Note: the PDK is modified. The flow below ran on ASAP7 with modified .lib files, in which the cells' delays, pin capacitances and power were randomly rescaled. The results are therefore not those of the original ASAP7. The other PDK files (.lef, .gds, wire RC) are unchanged.

`config.mk`:
```
export PLATFORM = asap7
export DESIGN_NAME = lock_keypad_flat
export DESIGN_NICKNAME = d
export VERILOG_FILES = /design/src/rtl/lock_keypad_if.sv /design/src/rtl/lock_keypad.sv /design/src/flat_wrapper.sv
export SDC_FILE = /design/constraint.sdc
export NUM_CORES = 1
export LEC_CHECK = 0
export BC_NLDM_LIB_FILES = /design/modified/asap7sc7p5t_AO_RVT_FF_nldm_211120.lib /design/modified/asap7sc7p5t_INVBUF_RVT_FF_nldm_220122.lib /design/modified/asap7sc7p5t_OA_RVT_FF_nldm_211120.lib /design/modified/asap7sc7p5t_SIMPLE_RVT_FF_nldm_211120.lib /design/modified/asap7sc7p5t_SEQ_RVT_FF_nldm_220123.lib
export BUFFER_PORTS_ARGS = -buffer_cell BUFx3_ASAP7_75t_R
export CAP_MARGIN = 5
export CORE_ASPECT_RATIO = 0.6
export CORE_MARGIN = 1
export CORE_UTILIZATION = 46
export CORNER = BC
export DETAILED_ROUTE_END_ITERATION = 8
export GPL_TIMING_DRIVEN = 0
export PLACE_DENSITY = 0.71
export RECOVER_POWER = 50
export SLEW_MARGIN = 20
export SYNTH_ARGS = -nofsm -noshare
export SYNTH_HDL_FRONTEND = slang
export SYNTH_SLANG_ARGS = --single-unit
```
`constraint.sdc`:
```
# times in ps, capacitances in fF
create_clock -name clk -period 180 [get_ports clk]
set_clock_uncertainty 10 [all_clocks]
set_input_delay 36 -clock clk [delete_from_list [all_inputs] [get_ports clk]]
set_output_delay 36 -clock clk [all_outputs]
set_load 10 [all_outputs]
```
`src/rtl/lock_keypad_if.sv`:
```
// Keypad-to-lock-controller bundle: keystroke inputs and the registered
// request/status outputs of lock_keypad.
interface lock_keypad_if #(
  parameter int MAX_FAILS = 3
);
  localparam int FAIL_W = $clog2(MAX_FAILS + 1);

  logic              key_valid;
  logic [3:0]        key_digit;
  logic              key_enter;
  logic              key_close;
  logic              open;
  logic              close;
  logic              locked_out;
  logic [FAIL_W-1:0] fail_count;
  logic [3:0]        entry_count;

  modport master (
    output key_valid, key_digit, key_enter, key_close,
    input  open, close, locked_out, fail_count, entry_count
  );

  modport slave (
    input  key_valid, key_digit, key_enter, key_close,
    output open, close, locked_out, fail_count, entry_count
  );
endinterface

```
`src/rtl/lock_keypad.sv`:
```
// Keypad front-end: buffers digits, compares against a fixed code, emits
// open/close pulses, and enforces wrong-code lockout and idle-entry timeout.
module lock_keypad #(
  parameter int                    CODE_LEN       = 4,
  parameter logic [4*CODE_LEN-1:0] CODE           = 16'h1234,
  parameter int                    MAX_FAILS      = 3,
  parameter int                    LOCKOUT_CYCLES = 16,
  parameter int                    TIMEOUT_CYCLES = 32
) (
  input  logic          clk,
  input  logic          rst,
  lock_keypad_if.slave  bus
);
  localparam int BW = 4 * CODE_LEN;
  localparam int FW = $clog2(MAX_FAILS + 1);
  localparam int LW = $clog2(LOCKOUT_CYCLES + 1);
  localparam int TW = $clog2(TIMEOUT_CYCLES + 1);

  localparam logic [3:0]    CNT_FULL  = 4'(CODE_LEN);
  localparam logic [FW-1:0] FAIL_MAX  = FW'(MAX_FAILS);
  localparam logic [LW-1:0] LOCK_LAST = LW'(LOCKOUT_CYCLES - 1);
  localparam logic [TW-1:0] IDLE_LAST = TW'(TIMEOUT_CYCLES - 1);

  typedef enum logic [1:0] {IDLE, ENTRY, LOCKOUT} state_t;

  state_t        state_q, state_d;
  logic [BW-1:0] buf_q, buf_d;
  logic [3:0]    cnt_q, cnt_d;
  logic          ovf_q, ovf_d;
  logic          ill_q, ill_d;
  logic [FW-1:0] fail_q, fail_d;
  logic [LW-1:0] lock_q, lock_d;
  logic [TW-1:0] idle_q, idle_d;
  logic          open_q, open_d;
  logic          close_q, close_d;

  logic          match;
  logic [FW-1:0] fail_inc;
  logic [BW+3:0] shifted;

  assign match    = (cnt_q == CNT_FULL) && !ovf_q && !ill_q && (buf_q == CODE);
  assign fail_inc = fail_q + 1'b1;
  assign shifted  = {buf_q, bus.key_digit};

  // NOTE: state registers use non-blocking assignments so every flop samples
  // pre-edge values regardless of statement order.
  always_ff @(posedge clk) begin
    if (rst) begin
      state_q <= IDLE;
      buf_q   <= '0;
      cnt_q   <= '0;
      ovf_q   <= 1'b0;
      ill_q   <= 1'b0;
      fail_q  <= '0;
      lock_q  <= '0;
      idle_q  <= '0;
      open_q  <= 1'b0;
      close_q <= 1'b0;
    end else begin
      state_q <= state_d;
      buf_q   <= buf_d;
      cnt_q   <= cnt_d;
      ovf_q   <= ovf_d;
      ill_q   <= ill_d;
      fail_q  <= fail_d;
      lock_q  <= lock_d;
      idle_q  <= idle_d;
      open_q  <= open_d;
      close_q <= close_d;
    end
  end

  // NOTE: every signal gets a default first so no path leaves one unassigned,
  // which would otherwise infer a latch.
  always_comb begin
    state_d = state_q;
    buf_d   = buf_q;
    cnt_d   = cnt_q;
    ovf_d   = ovf_q;
    ill_d   = ill_q;
    fail_d  = fail_q;
    lock_d  = lock_q;
    idle_d  = idle_q;
    open_d  = 1'b0;
    close_d = 1'b0;

    // Lockout timer runs independently of any key activity, including close.
    if (state_q == LOCKOUT) begin
      if (lock_q == LOCK_LAST) begin
        state_d = IDLE;
        fail_d  = '0;
        lock_d  = '0;
      end else begin
        lock_d = lock_q + 1'b1;
      end
    end

    if (bus.key_close) begin
      close_d = 1'b1;
      buf_d   = '0;
      cnt_d   = '0;
      ovf_d   = 1'b0;
      ill_d   = 1'b0;
      idle_d  = '0;
      if (state_q != LOCKOUT) state_d = IDLE;
    end else if (state_q != LOCKOUT) begin
      if (bus.key_enter) begin
        buf_d  = '0;
        cnt_d  = '0;
        ovf_d  = 1'b0;
        ill_d  = 1'b0;
        idle_d = '0;
        if (match) begin
          open_d  = 1'b1;
          fail_d  = '0;
          state_d = IDLE;
        end else begin
          fail_d = fail_inc;
          if (fail_inc == FAIL_MAX) begin
            state_d = LOCKOUT;
            lock_d  = '0;
          end else begin
            state_d = IDLE;
          end
        end
      end else if (bus.key_valid) begin
        // A full buffer is frozen; extra digits only poison the entry.
        if (cnt_q == CNT_FULL) begin
          ovf_d = 1'b1;
        end else begin
          buf_d = shifted[BW-1:0];
          cnt_d = cnt_q + 1'b1;
        end
        if (bus.key_digit > 4'd9) ill_d = 1'b1;
        idle_d  = '0;
        state_d = ENTRY;
      end else if (state_q == ENTRY) begin
        if (idle_q == IDLE_LAST) begin
          buf_d   = '0;
          cnt_d   = '0;
          ovf_d   = 1'b0;
          ill_d   = 1'b0;
          idle_d  = '0;
          state_d = IDLE;
        end else begin
          idle_d = idle_q + 1'b1;
        end
      end
    end
  end

  always_comb begin
    bus.open        = open_q;
    bus.close       = close_q;
    bus.locked_out  = (state_q == LOCKOUT);
    bus.fail_count  = fail_q;
    bus.entry_count = cnt_q;
  end
endmodule

```
`src/flat_wrapper.sv`:
```
// flat-port wrapper written by rule: the top's interface ports become plain ports
module lock_keypad_flat 
#(
  parameter int                    CODE_LEN       = 4,
  parameter logic [4*CODE_LEN-1:0] CODE           = 16'h1234,
  parameter int                    MAX_FAILS      = 3,
  parameter int                    LOCKOUT_CYCLES = 16,
  parameter int                    TIMEOUT_CYCLES = 32
)
  (clk, rst, bus_key_valid, bus_key_digit, bus_key_enter, bus_key_close, bus_open, bus_close, bus_locked_out, bus_fail_count, bus_entry_count);
  lock_keypad_if #(.MAX_FAILS(MAX_FAILS)) bus_i ();
  input  logic clk;
  input  logic rst;
  input wire logic [$bits(bus_i.key_valid)-1:0] bus_key_valid;
  input wire logic [$bits(bus_i.key_digit)-1:0] bus_key_digit;
  input wire logic [$bits(bus_i.key_enter)-1:0] bus_key_enter;
  input wire logic [$bits(bus_i.key_close)-1:0] bus_key_close;
  output wire logic [$bits(bus_i.open)-1:0] bus_open;
  output wire logic [$bits(bus_i.close)-1:0] bus_close;
  output wire logic [$bits(bus_i.locked_out)-1:0] bus_locked_out;
  output wire logic [$bits(bus_i.fail_count)-1:0] bus_fail_count;
  output wire logic [$bits(bus_i.entry_count)-1:0] bus_entry_count;
  assign bus_i.key_valid = bus_key_valid;
  assign bus_i.key_digit = bus_key_digit;
  assign bus_i.key_enter = bus_key_enter;
  assign bus_i.key_close = bus_key_close;
  assign bus_open = bus_i.open;
  assign bus_close = bus_i.close;
  assign bus_locked_out = bus_i.locked_out;
  assign bus_fail_count = bus_i.fail_count;
  assign bus_entry_count = bus_i.entry_count;
  lock_keypad #(.CODE_LEN(CODE_LEN), .CODE(CODE), .MAX_FAILS(MAX_FAILS), .LOCKOUT_CYCLES(LOCKOUT_CYCLES), .TIMEOUT_CYCLES(TIMEOUT_CYCLES)) u_core (.clk(clk), .rst(rst), .bus(bus_i));
endmodule
```
`asap7_excerpts/config.mk`:
```
# Excerpt of asap7/config.mk
# A value set with ?= is a default, which the design's own settings replace.
export DONT_USE_CELLS          = *x1p*_ASAP7* *xp*_ASAP7*
export DONT_USE_CELLS          += SDF* ICG*
export MIN_ROUTING_LAYER       ?= M2
export MIN_CLK_ROUTING_LAYER   ?= M4
export MAX_ROUTING_LAYER       ?= M7
```
`asap7_excerpts/tech.lef`:
```
# Excerpt of asap7/lef/asap7_tech_1x_201209.lef
LAYER M2
  TYPE ROUTING ;
  DIRECTION HORIZONTAL ;
  WIDTH 0.018 ;
  PITCH 0.045 0.036 ;
END M2
LAYER M3
  TYPE ROUTING ;
  DIRECTION VERTICAL ;
  PITCH 0.036 ;
  WIDTH 0.018 ;
END M3
LAYER M4
  TYPE ROUTING ;
  DIRECTION HORIZONTAL ;
  PITCH 0.048 ;
  WIDTH 0.024 ;
END M4
LAYER M5
  TYPE ROUTING ;
  DIRECTION VERTICAL ;
  PITCH 0.048 ;
  WIDTH 0.024 ;
END M5
LAYER M6
  TYPE ROUTING ;
  DIRECTION HORIZONTAL ;
  PITCH 0.064 ;
  WIDTH 0.032 ;
END M6
LAYER M7
  TYPE ROUTING ;
  DIRECTION VERTICAL ;
  PITCH 0.064 ;
  WIDTH 0.032 ;
  TYPE ROUTING ;
  DIRECTION VERTICAL ;
END M7
# Excerpt of asap7/lef/asap7sc7p5t_28_R_1x_220121a.lef
SITE asap7sc7p5t
  CLASS CORE ;
  SIZE 0.054 BY 0.270 ;
END asap7sc7p5t
```
`asap7_excerpts/setRC.tcl`:
```
# Excerpt of asap7/setRC.tcl
# kohm/um and fF/um, for estimates until the routed wires are extracted.
set_layer_rc -layer M2 -resistance 4.62311E-02 -capacitance 1.84542E-01
set_layer_rc -layer M3 -resistance 3.63251E-02 -capacitance 1.53955E-01
set_layer_rc -layer M4 -resistance 2.03083E-02 -capacitance 1.89434E-01
set_layer_rc -layer M5 -resistance 1.93005E-02 -capacitance 1.71593E-01
set_layer_rc -layer M6 -resistance 1.18619E-02 -capacitance 1.76146E-01
set_layer_rc -layer M7 -resistance 1.25311E-02 -capacitance 1.47030E-01
set_wire_rc -signal -resistance 3.23151E-02 -capacitance 1.73323E-01
set_wire_rc -clock -resistance 5.13971E-02 -capacitance 1.44549E-01
```
`asap7_excerpts/modified/cells.lib`:
```
/* Modified .lib (not the original ASAP7 values) */
/* An excerpt, not the whole library; the values are the modified ones that the flow read. Cells:
   for some kinds of gate, the type with the most total area after synthesis of the first run. It
   also covers part of the worst setup path after synthesis of the first run. Delay tables are given
   for some arcs of that path, cut to the rows and columns near its slews and loads. Where several
   tables fit an arc's edges, the slowest sets its delay; tables that set no delay on this path are
   left out. The other tables are samples, cut to their first index points. All files have the units
   and conditions of the first. Other cells, attributes and tables are omitted. */
/* /design/modified/asap7sc7p5t_AO_RVT_FF_nldm_211120.lib (modified) */
library (asap7sc7p5t_AO_RVT_FF_nldm_211120) {
  delay_model : table_lookup;
  capacitive_load_unit (1,ff);
  leakage_power_unit : "1pW";
  time_unit : "1ps";
  voltage_unit : "1V";
  nom_voltage : 0.77;
  lu_table_template (delay_template_7x7_x1) {
    variable_1 : input_net_transition;
    variable_2 : total_output_net_capacitance;
  }
  cell (AO32x1_ASAP7_75t_R) {
    area : 0.11664;
    leakage_power () {
      value : 153.994;
    }
    pin (Y) {
      direction : output;
      function : "(A1 * A2 * A3) + (B1 * B2)";
    }
    pin (A1) {
      direction : input;
      capacitance : 0.628204;
    }
    pin (A2) {
      direction : input;
      capacitance : 0.530803;
    }
    pin (A3) {
      direction : input;
      capacitance : 0.584716;
    }
    pin (B1) {
      direction : input;
      capacitance : 0.549077;
    }
    pin (B2) {
      direction : input;
      capacitance : 0.500691;
    }
  }
  cell (AOI221x1_ASAP7_75t_R) {
    area : 0.20412;
    pin (Y) {
      direction : output;
      function : "(!A1 * !B1 * !C) + (!A1 * !B2 * !C) + (!A2 * !B1 * !C) + (!A2 * !B2 * !C)";
      timing () {
        related_pin : "A1";
        timing_sense : negative_unate;
        timing_type : combinational;
        when : "(A2 * !B1 * !B2 * !C)";
        cell_fall (delay_template_7x7_x1) {
          index_1 ("10, 20, 40");
          index_2 ("1.44, 2.88");
          values ( \
            "13.5841, 18.3551", \
            "15.896, 20.8186", \
            "20.4278, 25.513" \
          );
        }
      }
    }
    pin (A1) {
      direction : input;
      capacitance : 1.1025;
    }
    pin (A2) {
      direction : input;
      capacitance : 1.05057;
    }
    pin (B1) {
      direction : input;
      capacitance : 1.10521;
    }
    pin (B2) {
      direction : input;
      capacitance : 1.05903;
    }
    pin (C) {
      direction : input;
      capacitance : 1.07728;
    }
  }
}
/* /design/modified/asap7sc7p5t_INVBUF_RVT_FF_nldm_220122.lib (modified) */
library (asap7sc7p5t_INVBUF_RVT_FF_nldm_211120) {
  lu_table_template (delay_template_7x7_x1) {
    variable_1 : input_net_transition;
    variable_2 : total_output_net_capacitance;
  }
  cell (BUFx2_ASAP7_75t_R) {
    area : 0.0729;
    leakage_power () {
      value : 125.249;
    }
    pin (Y) {
      direction : output;
      function : "A";
      timing () {
        related_pin : "A";
        timing_sense : positive_unate;
        timing_type : combinational;
        cell_fall (delay_template_7x7_x1) {
          index_1 ("10, 20, 40, 80");
          index_2 ("2.88, 5.76, 11.52");
          values ( \
            "16.7277, 20.4004, 27.1321", \
            "19.768, 23.4433, 30.134", \
            "24.5054, 28.306, 35.0846", \
            "31.1059, 35.0111, 41.9774" \
          );
        }
      }
    }
    pin (A) {
      direction : input;
      capacitance : 0.530879;
    }
  }
  cell (INVx1_ASAP7_75t_R) {
    area : 0.04374;
    leakage_power () {
      value : 48.272;
    }
    pin (Y) {
      direction : output;
      function : "!A";
      timing () {
        related_pin : "A";
        timing_sense : negative_unate;
        timing_type : combinational;
        cell_rise (delay_template_7x7_x1) {
          index_1 ("20, 40, 80");
          index_2 ("11.52, 23.04");
          values ( \
            "33.2921, 59.1278", \
            "39.4574, 65.3964", \
            "51.3364, 77.3669" \
          );
        }
      }
    }
    pin (A) {
      direction : input;
      capacitance : 0.813622;
    }
  }
}
/* /design/modified/asap7sc7p5t_OA_RVT_FF_nldm_211120.lib (modified) */
library (asap7sc7p5t_OA_RVT_FF_nldm_211120) {
  lu_table_template (delay_template_7x7_x1) {
    variable_1 : input_net_transition;
    variable_2 : total_output_net_capacitance;
  }
  cell (OA21x2_ASAP7_75t_R) {
    area : 0.10206;
    leakage_power () {
      value : 229.682;
    }
    pin (Y) {
      direction : output;
      function : "(A1 * B) + (A2 * B)";
      timing () {
        related_pin : "A1";
        timing_sense : positive_unate;
        timing_type : combinational;
        cell_rise (delay_template_7x7_x1) {
          index_1 ("5, 10");
          index_2 ("1.44, 2.88, 5.76");
          values ( \
            "10.5727, 12.2833, 15.2135", \
            "11.5606, 13.2716, 16.1995" \
          );
        }
      }
    }
    pin (A1) {
      direction : input;
      capacitance : 0.655458;
    }
    pin (A2) {
      direction : input;
      capacitance : 0.687399;
    }
    pin (B) {
      direction : input;
      capacitance : 0.6745;
    }
  }
}
/* /design/modified/asap7sc7p5t_SIMPLE_RVT_FF_nldm_211120.lib (modified) */
library (asap7sc7p5t_SIMPLE_RVT_FF_nldm_250407) {
  lu_table_template (delay_template_7x7) {
    variable_1 : input_net_transition;
    variable_2 : total_output_net_capacitance;
  }
  power_lut_template (power_template_7x7) {
    variable_1 : input_transition_time;
    variable_2 : total_output_net_capacitance;
  }
  cell (AND3x1_ASAP7_75t_R) {
    area : 0.08748;
    cell_leakage_power : 88.9856;
    leakage_power () {
      value : 88.9856;
    }
    pin (Y) {
      direction : output;
      function : "(A * B * C)";
    }
    pin (A) {
      direction : input;
      capacitance : 0.601056;
    }
    pin (B) {
      direction : input;
      capacitance : 0.563451;
    }
    pin (C) {
      direction : input;
      capacitance : 0.593784;
    }
  }
  cell (AND4x1_ASAP7_75t_R) {
    area : 0.10206;
    pin (Y) {
      direction : output;
      function : "(A * B * C * D)";
      timing () {
        related_pin : "A";
        timing_sense : positive_unate;
        timing_type : combinational;
        cell_rise (delay_template_7x7) {
          index_1 ("40, 80");
          index_2 ("2.88, 5.76, 11.52");
          values ( \
            "33.7597, 42.1375, 57.4281", \
            "39.0575, 47.4249, 63.0639" \
          );
        }
      }
    }
    pin (A) {
      direction : input;
      capacitance : 0.604983;
    }
    pin (B) {
      direction : input;
      capacitance : 0.56475;
    }
    pin (C) {
      direction : input;
      capacitance : 0.563142;
    }
    pin (D) {
      direction : input;
      capacitance : 0.579652;
    }
  }
  cell (MAJx3_ASAP7_75t_R) {
    area : 0.1458;
    cell_leakage_power : 220.229;
    leakage_power () {
      value : 220.229;
    }
    pin (Y) {
      direction : output;
      function : "(A * B) + (A * C) + (B * C)";
      timing () {
        related_pin : "A";
        timing_sense : positive_unate;
        timing_type : combinational;
        cell_rise (delay_template_7x7) {
          index_1 ("5, 10");
          index_2 ("1.44, 2.88, 5.76");
          values ( \
            "17.5981, 19.5379, 22.7534", \
            "18.9838, 20.9208, 24.1273" \
          );
        }
      }
    }
    pin (A) {
      direction : input;
      capacitance : 0.791995;
    }
    pin (B) {
      direction : input;
      capacitance : 1.50475;
    }
    pin (C) {
      direction : input;
      capacitance : 1.2923;
    }
  }
  cell (NAND2x2_ASAP7_75t_R) {
    area : 0.1458;
    cell_leakage_power : 254.122;
    leakage_power () {
      value : 254.122;
    }
    pin (Y) {
      direction : output;
      function : "(!A) + (!B)";
      timing () {
        related_pin : "B";
        timing_sense : negative_unate;
        timing_type : combinational;
        cell_rise (delay_template_7x7) {
          index_1 ("10, 20");
          index_2 ("1.44, 2.88");
          values ( \
            "9.74525, 12.3515", \
            "12.5095, 15.9467" \
          );
        }
      }
      internal_power () {
        related_pin : "B";
        rise_power (power_template_7x7) {
          index_1 ("5, 10, 20");
          index_2 ("1.44, 2.88, 5.76");
          values ( \
            "0.480227, 0.524087, 0.563031", \
            "0.438428, 0.4767, 0.522376", \
            "0.421854, 0.443349, 0.477344" \
          );
        }
      }
    }
    pin (A) {
      direction : input;
      capacitance : 2.41395;
    }
    pin (B) {
      direction : input;
      capacitance : 2.55502;
    }
  }
  cell (NOR2x1_ASAP7_75t_R) {
    area : 0.08748;
    cell_leakage_power : 94.9569;
    leakage_power () {
      value : 94.9569;
    }
    pin (Y) {
      direction : output;
      function : "(!A * !B)";
      timing () {
        related_pin : "A";
        timing_sense : negative_unate;
        timing_type : combinational;
        cell_rise (delay_template_7x7) {
          index_1 ("5, 10");
          index_2 ("0.72, 1.44, 2.88");
          values ( \
            "4.87375, 6.23068, 8.88466", \
            "5.74918, 7.14942, 9.81667" \
          );
        }
      }
    }
    pin (A) {
      direction : input;
      capacitance : 1.05676;
    }
    pin (B) {
      direction : input;
      capacitance : 1.07106;
    }
  }
  cell (OR3x1_ASAP7_75t_R) {
    area : 0.08748;
    cell_leakage_power : 109.938;
    leakage_power () {
      value : 109.938;
    }
    pin (Y) {
      direction : output;
      function : "(A) + (B) + (C)";
      timing () {
        related_pin : "C";
        timing_sense : positive_unate;
        timing_type : combinational;
        cell_fall (delay_template_7x7) {
          index_1 ("20, 40, 80");
          index_2 ("0.72, 1.44, 2.88, 5.76");
          values ( \
            "19.8783, 22.1517, 25.9432, 32.5229", \
            "22.1488, 24.4972, 28.3982, 35.0709", \
            "25.6932, 28.1376, 32.1536, 38.9704" \
          );
        }
      }
      internal_power () {
        related_pin : "C";
        rise_power (power_template_7x7) {
          index_1 ("5, 10, 20");
          index_2 ("0.72, 1.44, 2.88");
          values ( \
            "0.536833, 0.5544, 0.568819", \
            "0.523468, 0.537438, 0.553984", \
            "0.510932, 0.523424, 0.53882" \
          );
        }
      }
    }
    pin (A) {
      direction : input;
      capacitance : 0.719065;
    }
    pin (B) {
      direction : input;
      capacitance : 0.674506;
    }
    pin (C) {
      direction : input;
      capacitance : 0.710895;
    }
  }
  cell (XNOR2x2_ASAP7_75t_R) {
    area : 0.16038;
    cell_leakage_power : 248.528;
    leakage_power () {
      value : 248.528;
    }
    pin (Y) {
      direction : output;
      function : "(A * B) + (!A * !B)";
      timing () {
        related_pin : "A";
        timing_sense : non_unate;
        timing_type : combinational;
        cell_rise (delay_template_7x7) {
          index_1 ("5, 10, 20");
          index_2 ("1.44, 2.88");
          values ( \
            "23.0162, 25.533", \
            "24.2987, 26.8215", \
            "26.5433, 29.0629" \
          );
        }
      }
    }
    pin (A) {
      direction : input;
      capacitance : 1.29869;
    }
    pin (B) {
      direction : input;
      capacitance : 1.21721;
    }
  }
}
/* /design/modified/asap7sc7p5t_SEQ_RVT_FF_nldm_220123.lib (modified) */
library (asap7sc7p5t_SEQ_RVT_FF_nldm_220123) {
  lu_table_template (delay_template_7x7) {
    variable_1 : input_net_transition;
    variable_2 : total_output_net_capacitance;
  }
  power_lut_template (passive_power_template_7x1) {
    variable_1 : input_transition_time;
  }
  cell (DFFHQNx1_ASAP7_75t_R) {
    area : 0.2916;
    leakage_power () {
      value : 325.508;
    }
    pin (QN) {
      direction : output;
      function : "IQN";
      timing () {
        related_pin : "CLK";
        timing_sense : non_unate;
        timing_type : rising_edge;
        cell_fall (delay_template_7x7) {
          index_1 ("5, 10");
          index_2 ("2.88, 5.76");
          values ( \
            "39.0716, 47.4", \
            "40.5093, 48.8368" \
          );
        }
      }
    }
    pin (CLK) {
      direction : input;
      capacitance : 0.433268;
      internal_power () {
        when : "(!D * !QN)";
        fall_power (passive_power_template_7x1) {
          index_1 ("5, 10");
          values ( \
            "0.788333, 0.78197" \
          );
        }
      }
    }
    pin (D) {
      direction : input;
      capacitance : 0.51572;
    }
    ff (IQN,IQNN) {
      clocked_on : "CLK";
      next_state : "!D";
    }
  }
}
```
(results with the modified .lib)
**The excerpt's cells in the synthesized netlist of the first run**

Cells by type:

| library cell | count | total area (sq um) |
|---|---|---|
| DFFHQNx1 | 39 | 11.372 |
| NAND2x2 | 11 | 1.604 |
| OR3x1 | 18 | 1.575 |
| INVx1 | 35 | 1.531 |
| OA21x2 | 12 | 1.225 |
| AND3x1 | 13 | 1.137 |
| AND4x1 | 8 | 0.816 |
| AO32x1 | 6 | 0.700 |
| XNOR2x2 | 3 | 0.481 |
| NOR2x1 | 5 | 0.437 |
| BUFx2 | 4 | 0.292 |
| AOI221x1 | 1 | 0.204 |
| MAJx3 | 1 | 0.146 |
| types not in the excerpt (23) | 62 | 7.290 |
| total | 218 | 28.810 |

**Cell delays on the worst setup path before layout of the first run**

No wires, ideal clock.

- Path type: register -> register
- Clock arrival at the launching flip-flop: 0.0 ps

Arc by arc:

| library cell | timing arc | edges | input transition (ps) | fanout | load capacitance (fF) | cell delay (ps) | output arrival (ps) |
|---|---|---|---|---|---|---|---|
| DFFHQNx1 | CLK -> QN | rise -> fall | 0.0 | 4 | 2.94 | 37.8 | 37.8 |
| INVx1 | A -> Y | fall -> rise | 23.5 | 4 | 11.59 | 34.5 | 72.4 |
| AND4x1 | A -> Y | rise -> rise | 61.0 | 3 | 2.97 | 36.8 | 109.2 |
| AOI221x1 | A1 -> Y | rise -> fall | 23.9 | 3 | 1.95 | 18.5 | 127.7 |
| BUFx2 | A -> Y | fall -> fall | 25.1 | 10 | 7.57 | 26.8 | 154.5 |
| OR3x1 | C -> Y | fall -> fall | 21.3 | 1 | 2.56 | 25.2 | 179.7 |
| NAND2x2 | B -> Y | fall -> rise | 15.6 | 1 | 0.52 | 9.3 | 189.0 |

- Arrival time: 189.0 ps
- Required time: 155.5 ps
- Slack: -33.6 ps

(results with the modified .lib)
==> key figures, run 1 <==
Place
  – Routability cong.: 0.505
  – Setup WS pre-CTS: -29.7 ps
  – Port-buffer cells: 17
  – HPWL Detailed: 372 um
  – Placed Instance Area: 31.6 um2
  – Post-Place Cells: 279

Route
  – Total Wirelength: 535 um
  – Via count: 2103
  – Routed vias/inst: 6.83
  – Number of routed nets with antenna violations: 0
  – Drc violations: 0
  – DRT iter0 DRCs: 22
  – Pre-antenna DRT Iters: 3
  – Routed len/inst: 1.74 um

Yosys
  – Mapped Area: 28.8 um2
  – Yosys warns: 1
  – Number of synthesized register bits: 39
  – Cell taking the most area after synthesis: DFFHQNx1
  – Most common cell in the netlist: DFFHQNx1
  – Syn Inst Count: 218
  – Sequential area share after synthesis: 39.5%
  – Post-synth cell types: 36
  – Post-synth top flop: DFFHQNx1
  – Async S/R FF share, synth: 0%
  – Synthesized area per cell: 0.132 um2
  – Top cells by count, synth: 39 x DFFHQNx1, 35 x INVx1, 18 x OR3x1
  – Top post-synthesis cells by area: DFFHQNx1 39%, NAND2x2 5.6%, OR3x1 5.5%
  – Mapped Nets: 227
  – Yosys top cell area share: 39.5%

Hold path
  – Min-Delay Endpoint: u_core.bus.close
  – Hold Startpoint: bus_key_close
  – Hold depth: 2
  – Worst Hold Class: primary input to flop

Run status
  – Status: complete, but fails checks
  – Failing checks: setup timing

Layout
  – Area Overhead vs Synth: 19.4%
  – Design Area, Final: 34.4 um2
  – # nets final: 272
  – Final design utilization: 57.1%
  – Final std cells w/o fill: 308
  – Antenna diodes: 0
  – Share of layout cells above drive strength 1: 42.8%

Die
  – DIE WIDTH: 12.2 um
  – # IOs: 18
  – DIE HEIGHT: 8.13 um
  – Die Area: 99.3 um2
  – Num rows: 22
  – Core Area: 60.3 um2
  – Initial core utilization: 47.8%

Clock tree
  – CTS buffer count: 5
  – # H-tree levels: 2
  – Clock Sinks: 39
  – CTS Buffer Depth: 2
  – Worst-skew pair later-pin latency: 36 ps
  – Clock transition at path regs: 24 ps
  – CTS Root Cell: BUFx2
  – TritonCTS clock tree: done

STA
  – Crit share post-route: 105%
  – RSZ-0062 raised after global routing: true
  – Final Hold Viols: 0
  – Max Fclk: 5.30 GHz
  – Final setup violation count: 14
  – Slack of the critical path: -8.84 ps
  – Hold Slack: 4.03 ps
  – Final min period: 189 ps
  – Max-slew violations: 0
  – Slew margin rel.: 87.5%
  – Least-Margin Pin Slew: 39.9 ps

Worst setup path
  – R2r setup slk: -9 ps
  – Worst R2R Path Depth: 7
  – CP Data Arrival Time: 207 ps
  – Reg2reg end: u_core.buf_q[13]
  – Worst Setup End Kind: flop
  – Worst R2R Start: u_core.idle_q[1]
  – Req. time, crit path: 198 ps
  – Crit start category: flop
  – Worst Path Max Fanout: 5
  – Worst setup path category: flop to flop

GRT
  – Gr usage total: 6.64%
  – Congestion Overflow GR: 0
  – Pin count of the biggest net entering global routing: 13
  – Vias in the first global route: 1870
  – First-pass GRT wire length: 860 um

Power and ir drop
  – Static Leak: 41.3 nW
  – Power density over the cells: 20900 nW/um2
  – Peak VDD IR: 9.01 mV

Flow run
  – Max_cap viols: 0
[kinds of logic (layout without fill, tap and decap cells)]
logic type / after synthesis / after routing / share of synthesized area [%]
buffers and inverters: 43 / 89 / 8.55
AND/OR/NAND/NOR: 89 / 89 / 32.6
adder cells (fa/ha/maj): 1 / 1 / 0.506
flip-flops: 39 / 39 / 39.5
AO/OA/AOI/OAI: 42 / 42 / 16.6
XOR/XNOR: 4 / 4 / 2.23
[cell type report]
cell class,count,area [um2]
multi-input cells,136,15.0
flip-flops and latches,39,11.4
well taps,44,1.28
clock inverters,1,0.0583
repair buffers,39,3.48
clock buffers,7,0.773
fillers,299,25.9
plain buffers,7,0.875
inverters,35,1.56
[worst max path at each step]
stage,from,end,slack (ps),cells after the start
after detailed placement,u_core.idle_q[1],u_core.buf_q[13],-30,7
final,u_core.idle_q[1],u_core.buf_q[13],-9,7
after floorplan,u_core.idle_q[1],u_core.buf_q[13],-20,7
after CTS,u_core.idle_q[2],u_core.buf_q[14],-9,7
after global routing,u_core.idle_q[2],u_core.buf_q[14],-13,7
after global placement,u_core.idle_q[1],u_core.buf_q[13],-29,7
[per-layer routing]
layer,wire [um],track usage [%]
M2,255,17.7
M3,222,10.8
M4,45,2.38
M5,12,1.74
M6,0,0
M7,0,0
[report_power, final]
part | switching (mW) | internal, mW | leakage, nW
Combinational | 0.0443 | 0.0548 | 26.4
Sequential | 0.00271 | 0.354 | 14.0
Clock | 0.0982 | 0.163 | 0.909
Total | 0.145 | 0.572 | 41.3
[cell usage in the layout, fill, tap and decap left out, types with 2 or more instances in the layout]
cell and n:
AO32x1 6, AO21x1 7, AND3x1 13, DFFHQNx1 38, OAI21x1 4, OA21x2 12
XNOR2x2 3, BUFx3 28, NAND2x2 11, BUFx6f 5, OR3x1 18, OA211x2 5
OR4x1 2, BUFx2 16, AND5x1 4, AOI21x1 2, AO221x1 2, OR3x4 9
INVx2 3, NOR2x1 5, AND2x2 7, INVx1 33, OR3x2 2, NAND2x1 3
OR2x4 2, OAI22x1 2, AND4x1 7
[metrics by stage]
step	power [mW]	setup TNS (ps)
floorplan	0.431	-218
global placement	0.452	-322
detailed placement	0.452	-345
CTS	0.710	-61.0
global route	0.730	-142
finish	0.718	-72.8
[worst max-delay path, cell delays in order, from the launching register on]
cell,delay (ps)
DFFHQNx1,38
OR3x1,23
OR4x1,28
AO221x1,21
BUFx6f,15
BUFx12f,13
OR3x2,23
NAND2x2,9
[sequential cells by signal, summed over array words and instances (netlist names)]
| signal | flops |
|---|---|
| u_core.idle_q | 6 |
| u_core.lock_q | 5 |
| u_core.ovf_q | 1 |
| u_core.ill_q | 1 |
| u_core.bus.open | 1 |
| u_core.bus.close | 1 |
| u_core.buf_q | 16 |
| u_core.bus.fail_count | 2 |
| u_core.bus.entry_count | 4 |
| u_core.state_q | 2 |
[repair_timing]
item	in CTS	in global routing
endpoints found under the hold margin	5	0
setup endpoints to repair	21	20
hold buffers	5	0
cloned	1	0
setup buffers	10	6
resized for setup	4	7
pin swaps	9	8
Note: power is estimated with default switching activity, not from simulation.
==> run 2, diff against run 1 <==
--- a/config.mk
+++ b/config.mk
@@ -13,7 +13,7 @@
 export CORE_UTILIZATION = 46
 export CORNER = BC
 export DETAILED_ROUTE_END_ITERATION = 8
-export GPL_TIMING_DRIVEN = 0
+export GPL_TIMING_DRIVEN = 1
 export PLACE_DENSITY = 0.71
 export RECOVER_POWER = 50
 export SLEW_MARGIN = 20
(results with the modified .lib)
==> key figures, run 2 (same netlist as run 1, synthesis figures left out) <==
STA
  – Max-slew violations: 0
  – Slack of the critical path: -1.69 ps
  – Slew margin rel.: 81.5%
  – Max Fclk: 5.50 GHz
  – Final min period: 182 ps
  – Final setup violation count: 9
  – RSZ-0062 raised after global routing: true
  – Crit share post-route: 101%
  – Least-Margin Pin Slew: 59.3 ps
  – Final Hold Viols: 0

Route
  – Number of routed nets with antenna violations: 0
  – Drc violations: 0
  – DRT iter0 DRCs: 35
  – Routed len/inst: 1.63 um
  – Total Wirelength: 525 um
  – Pre-antenna DRT Iters: 4
  – Routed vias/inst: 6.62
  – Via count: 2133

Clock tree
  – Clock Sinks: 39
  – Clock transition at path regs: 21 ps
  – CTS buffer count: 5
  – # H-tree levels: 2
  – CTS Buffer Depth: 2
  – Worst-skew pair later-pin latency: 35 ps
  – TritonCTS clock tree: done
  – CTS Root Cell: BUFx2

GRT
  – Pin count of the biggest net entering global routing: 16
  – Vias in the first global route: 1947
  – Gr usage total: 6.73%
  – Congestion Overflow GR: 0
  – First-pass GRT wire length: 860 um

Die
  – DIE WIDTH: 12.2 um
  – Core Area: 60.3 um2
  – Die Area: 99.3 um2
  – Num rows: 22
  – DIE HEIGHT: 8.13 um
  – Initial core utilization: 47.8%
  – # IOs: 18

Worst setup path
  – CP Capture Point: u_core.buf_q[5]
  – CP Data Arrival Time: 200 ps
  – Worst setup path category: flop to flop
  – Stages on worst setup path: 6
  – Crit. Startpoint: u_core.idle_q[0]
  – Reg2reg end: u_core.buf_q[5]
  – Crit path largest cell delay: 38 ps
  – Crit start category: flop
  – Worst path cell trace: OR3x1 -> OR4x1 -> AO221x1 -> BUFx3 -> OR3x4 -> NAND2x2
  – Worst R2R Start: u_core.idle_q[0]
  – Worst R2R Path Depth: 6
  – Req. time, crit path: 198 ps
  – CP bufs+invs: 1
  – Worst Setup End Kind: flop
  – R2r setup slk: -2 ps
  – Crit-path leading delay family: simple AND/OR/NAND/NOR gates
  – Worst Path Max Fanout: 5
  – Slowest-stage cell, CP: DFFHQNx1

Layout
  – Share of layout cells above drive strength 1: 45.3%
  – Biggest regs: u_core.buf_q: 16 flops, u_core.idle_q: 6 flops, u_core.lock_q: 5 flops
  – Design Area, Final: 35.2 um2
  – Max reg flops: 16
  – Most frequent cells in the layout: 46 x BUFx3, 39 x DFFHQNx1, 33 x INVx1
  – Biggest register: u_core.buf_q
  – Antenna diodes: 0
  – Commonest non-fill, non-tap cell in the layout: BUFx3
  – Area Overhead vs Synth: 22.3%
  – # nets final: 288

Power and ir drop
  – Power Total: 0.616 mW
  – Sw frac: 21.7%
  – Static Leak: 43.1 nW
  – Peak VDD IR: 7.26 mV
  – Internal power: 0.482 mW
  – Reg power frac: 58.0%
  – Net Sw Power: 0.133 mW
  – Power density over the cells: 17500 nW/um2
  – Clock power share: 25.9%
  – Gate power share: 16.1%

Flow run
  – Max_cap viols: 0

Place
  – Routability cong.: 0.517
  – HPWL Detailed: 393 um
  – Port-buffer cells: 17
  – Placed Instance Area: 34.0 um2

Hold path
  – Worst Hold Class: primary input to flop

Run status
  – Failing checks: setup timing
  – Status: complete, but fails checks
[run 2: changes by cell type in the layout (fill, tap and decap cells not counted)]
| cell | before | now |
|---|---|---|
| BUFx8 | 1 | 0 |
| DFFHQNx1 | 38 | 39 |
| BUFx3 | 28 | 46 |
| BUFx12f | 1 | 0 |
| BUFx12 | 1 | 0 |
| INVx2 | 3 | 2 |
| DFFHQNx2 | 1 | 0 |
[run 2: repair_timing]
action                     CTS  global route
hold endpoints to repair     4             0
hold buffers                 4             0
pin swaps                    2             1
setup buffers                1             4
setup endpoints to repair   10            12
gates resized for setup      1             6
[run 2: power by group through the flow]
stage	Combinational (mW)	Clock, mW	Sequential, mW
finish	0.0993	0.160	0.357
global route	0.102	0.169	0.357
CTS	0.0965	0.162	0.357
detailed placement	0.0935	0	0.371
global placement	0.0932	0	0.371
floorplan	0.0597	0	0.371
[run 2: worst min-delay path by stage]
stage,startpoint,endpoint,slack [ps],cells after the start
2_1_floorplan,rst,u_core.state_q[1],20,1
3_3_place_gp,u_core.ill_q,u_core.ill_q,26,2
3_5_place_dp,u_core.ill_q,u_core.ill_q,27,2
4_1_cts,bus_key_enter,u_core.state_q[0],4,3
5_1_grt,bus_key_enter,u_core.state_q[0],3,3
6_report,bus_key_enter,u_core.state_q[0],5,3
[run 2: stage by stage]
stage | std cells | utilization (%) | setup slack [ps] | hold WS (ps) | TNS [ps]
floorplan | 218 | - | -20.5 | 20.4 | -218
global placement | 307 | 56.4 | -3.70 | 26.3 | -33.6
detailed placement | 307 | 56.4 | -4.75 | 26.6 | -50.8
CTS | 318 | 57.8 | -0.874 | 4.30 | -2.33
global route | 322 | 58.4 | -4.99 | 3.13 | -47.8
finish | 322 | 58.4 | -1.69 | 4.75 | -13.1
[run 2: layout make-up]
type | instances | area, um2
clock buffer | 6 | 0.437
fill | 337 | 25.1
inverter | 35 | 1.56
multi-input combinational | 136 | 15.0
sequential | 39 | 11.4
tap | 44 | 1.28
timing repair buffer | 62 | 5.60
[run 2: tightest hold or removal path, stage by stage]
cell and delay [ps]:
BUFx3 12, INVx1 5, AND3x1 10
[run 2: metal layers]
layer | track usage [%] | wire [um] | up-vias | share of wire, %
M7 | 0 | 0 | - | 0
M6 | 0 | 0 | 0 | 0
M5 | 2.04 | 15 | 0 | 2.9
M4 | 2.29 | 39 | 16 | 7.4
M3 | 10.9 | 221 | 108 | 42
M2 | 17.9 | 248 | 1131 | 47
M1 | - | - | 878 | -
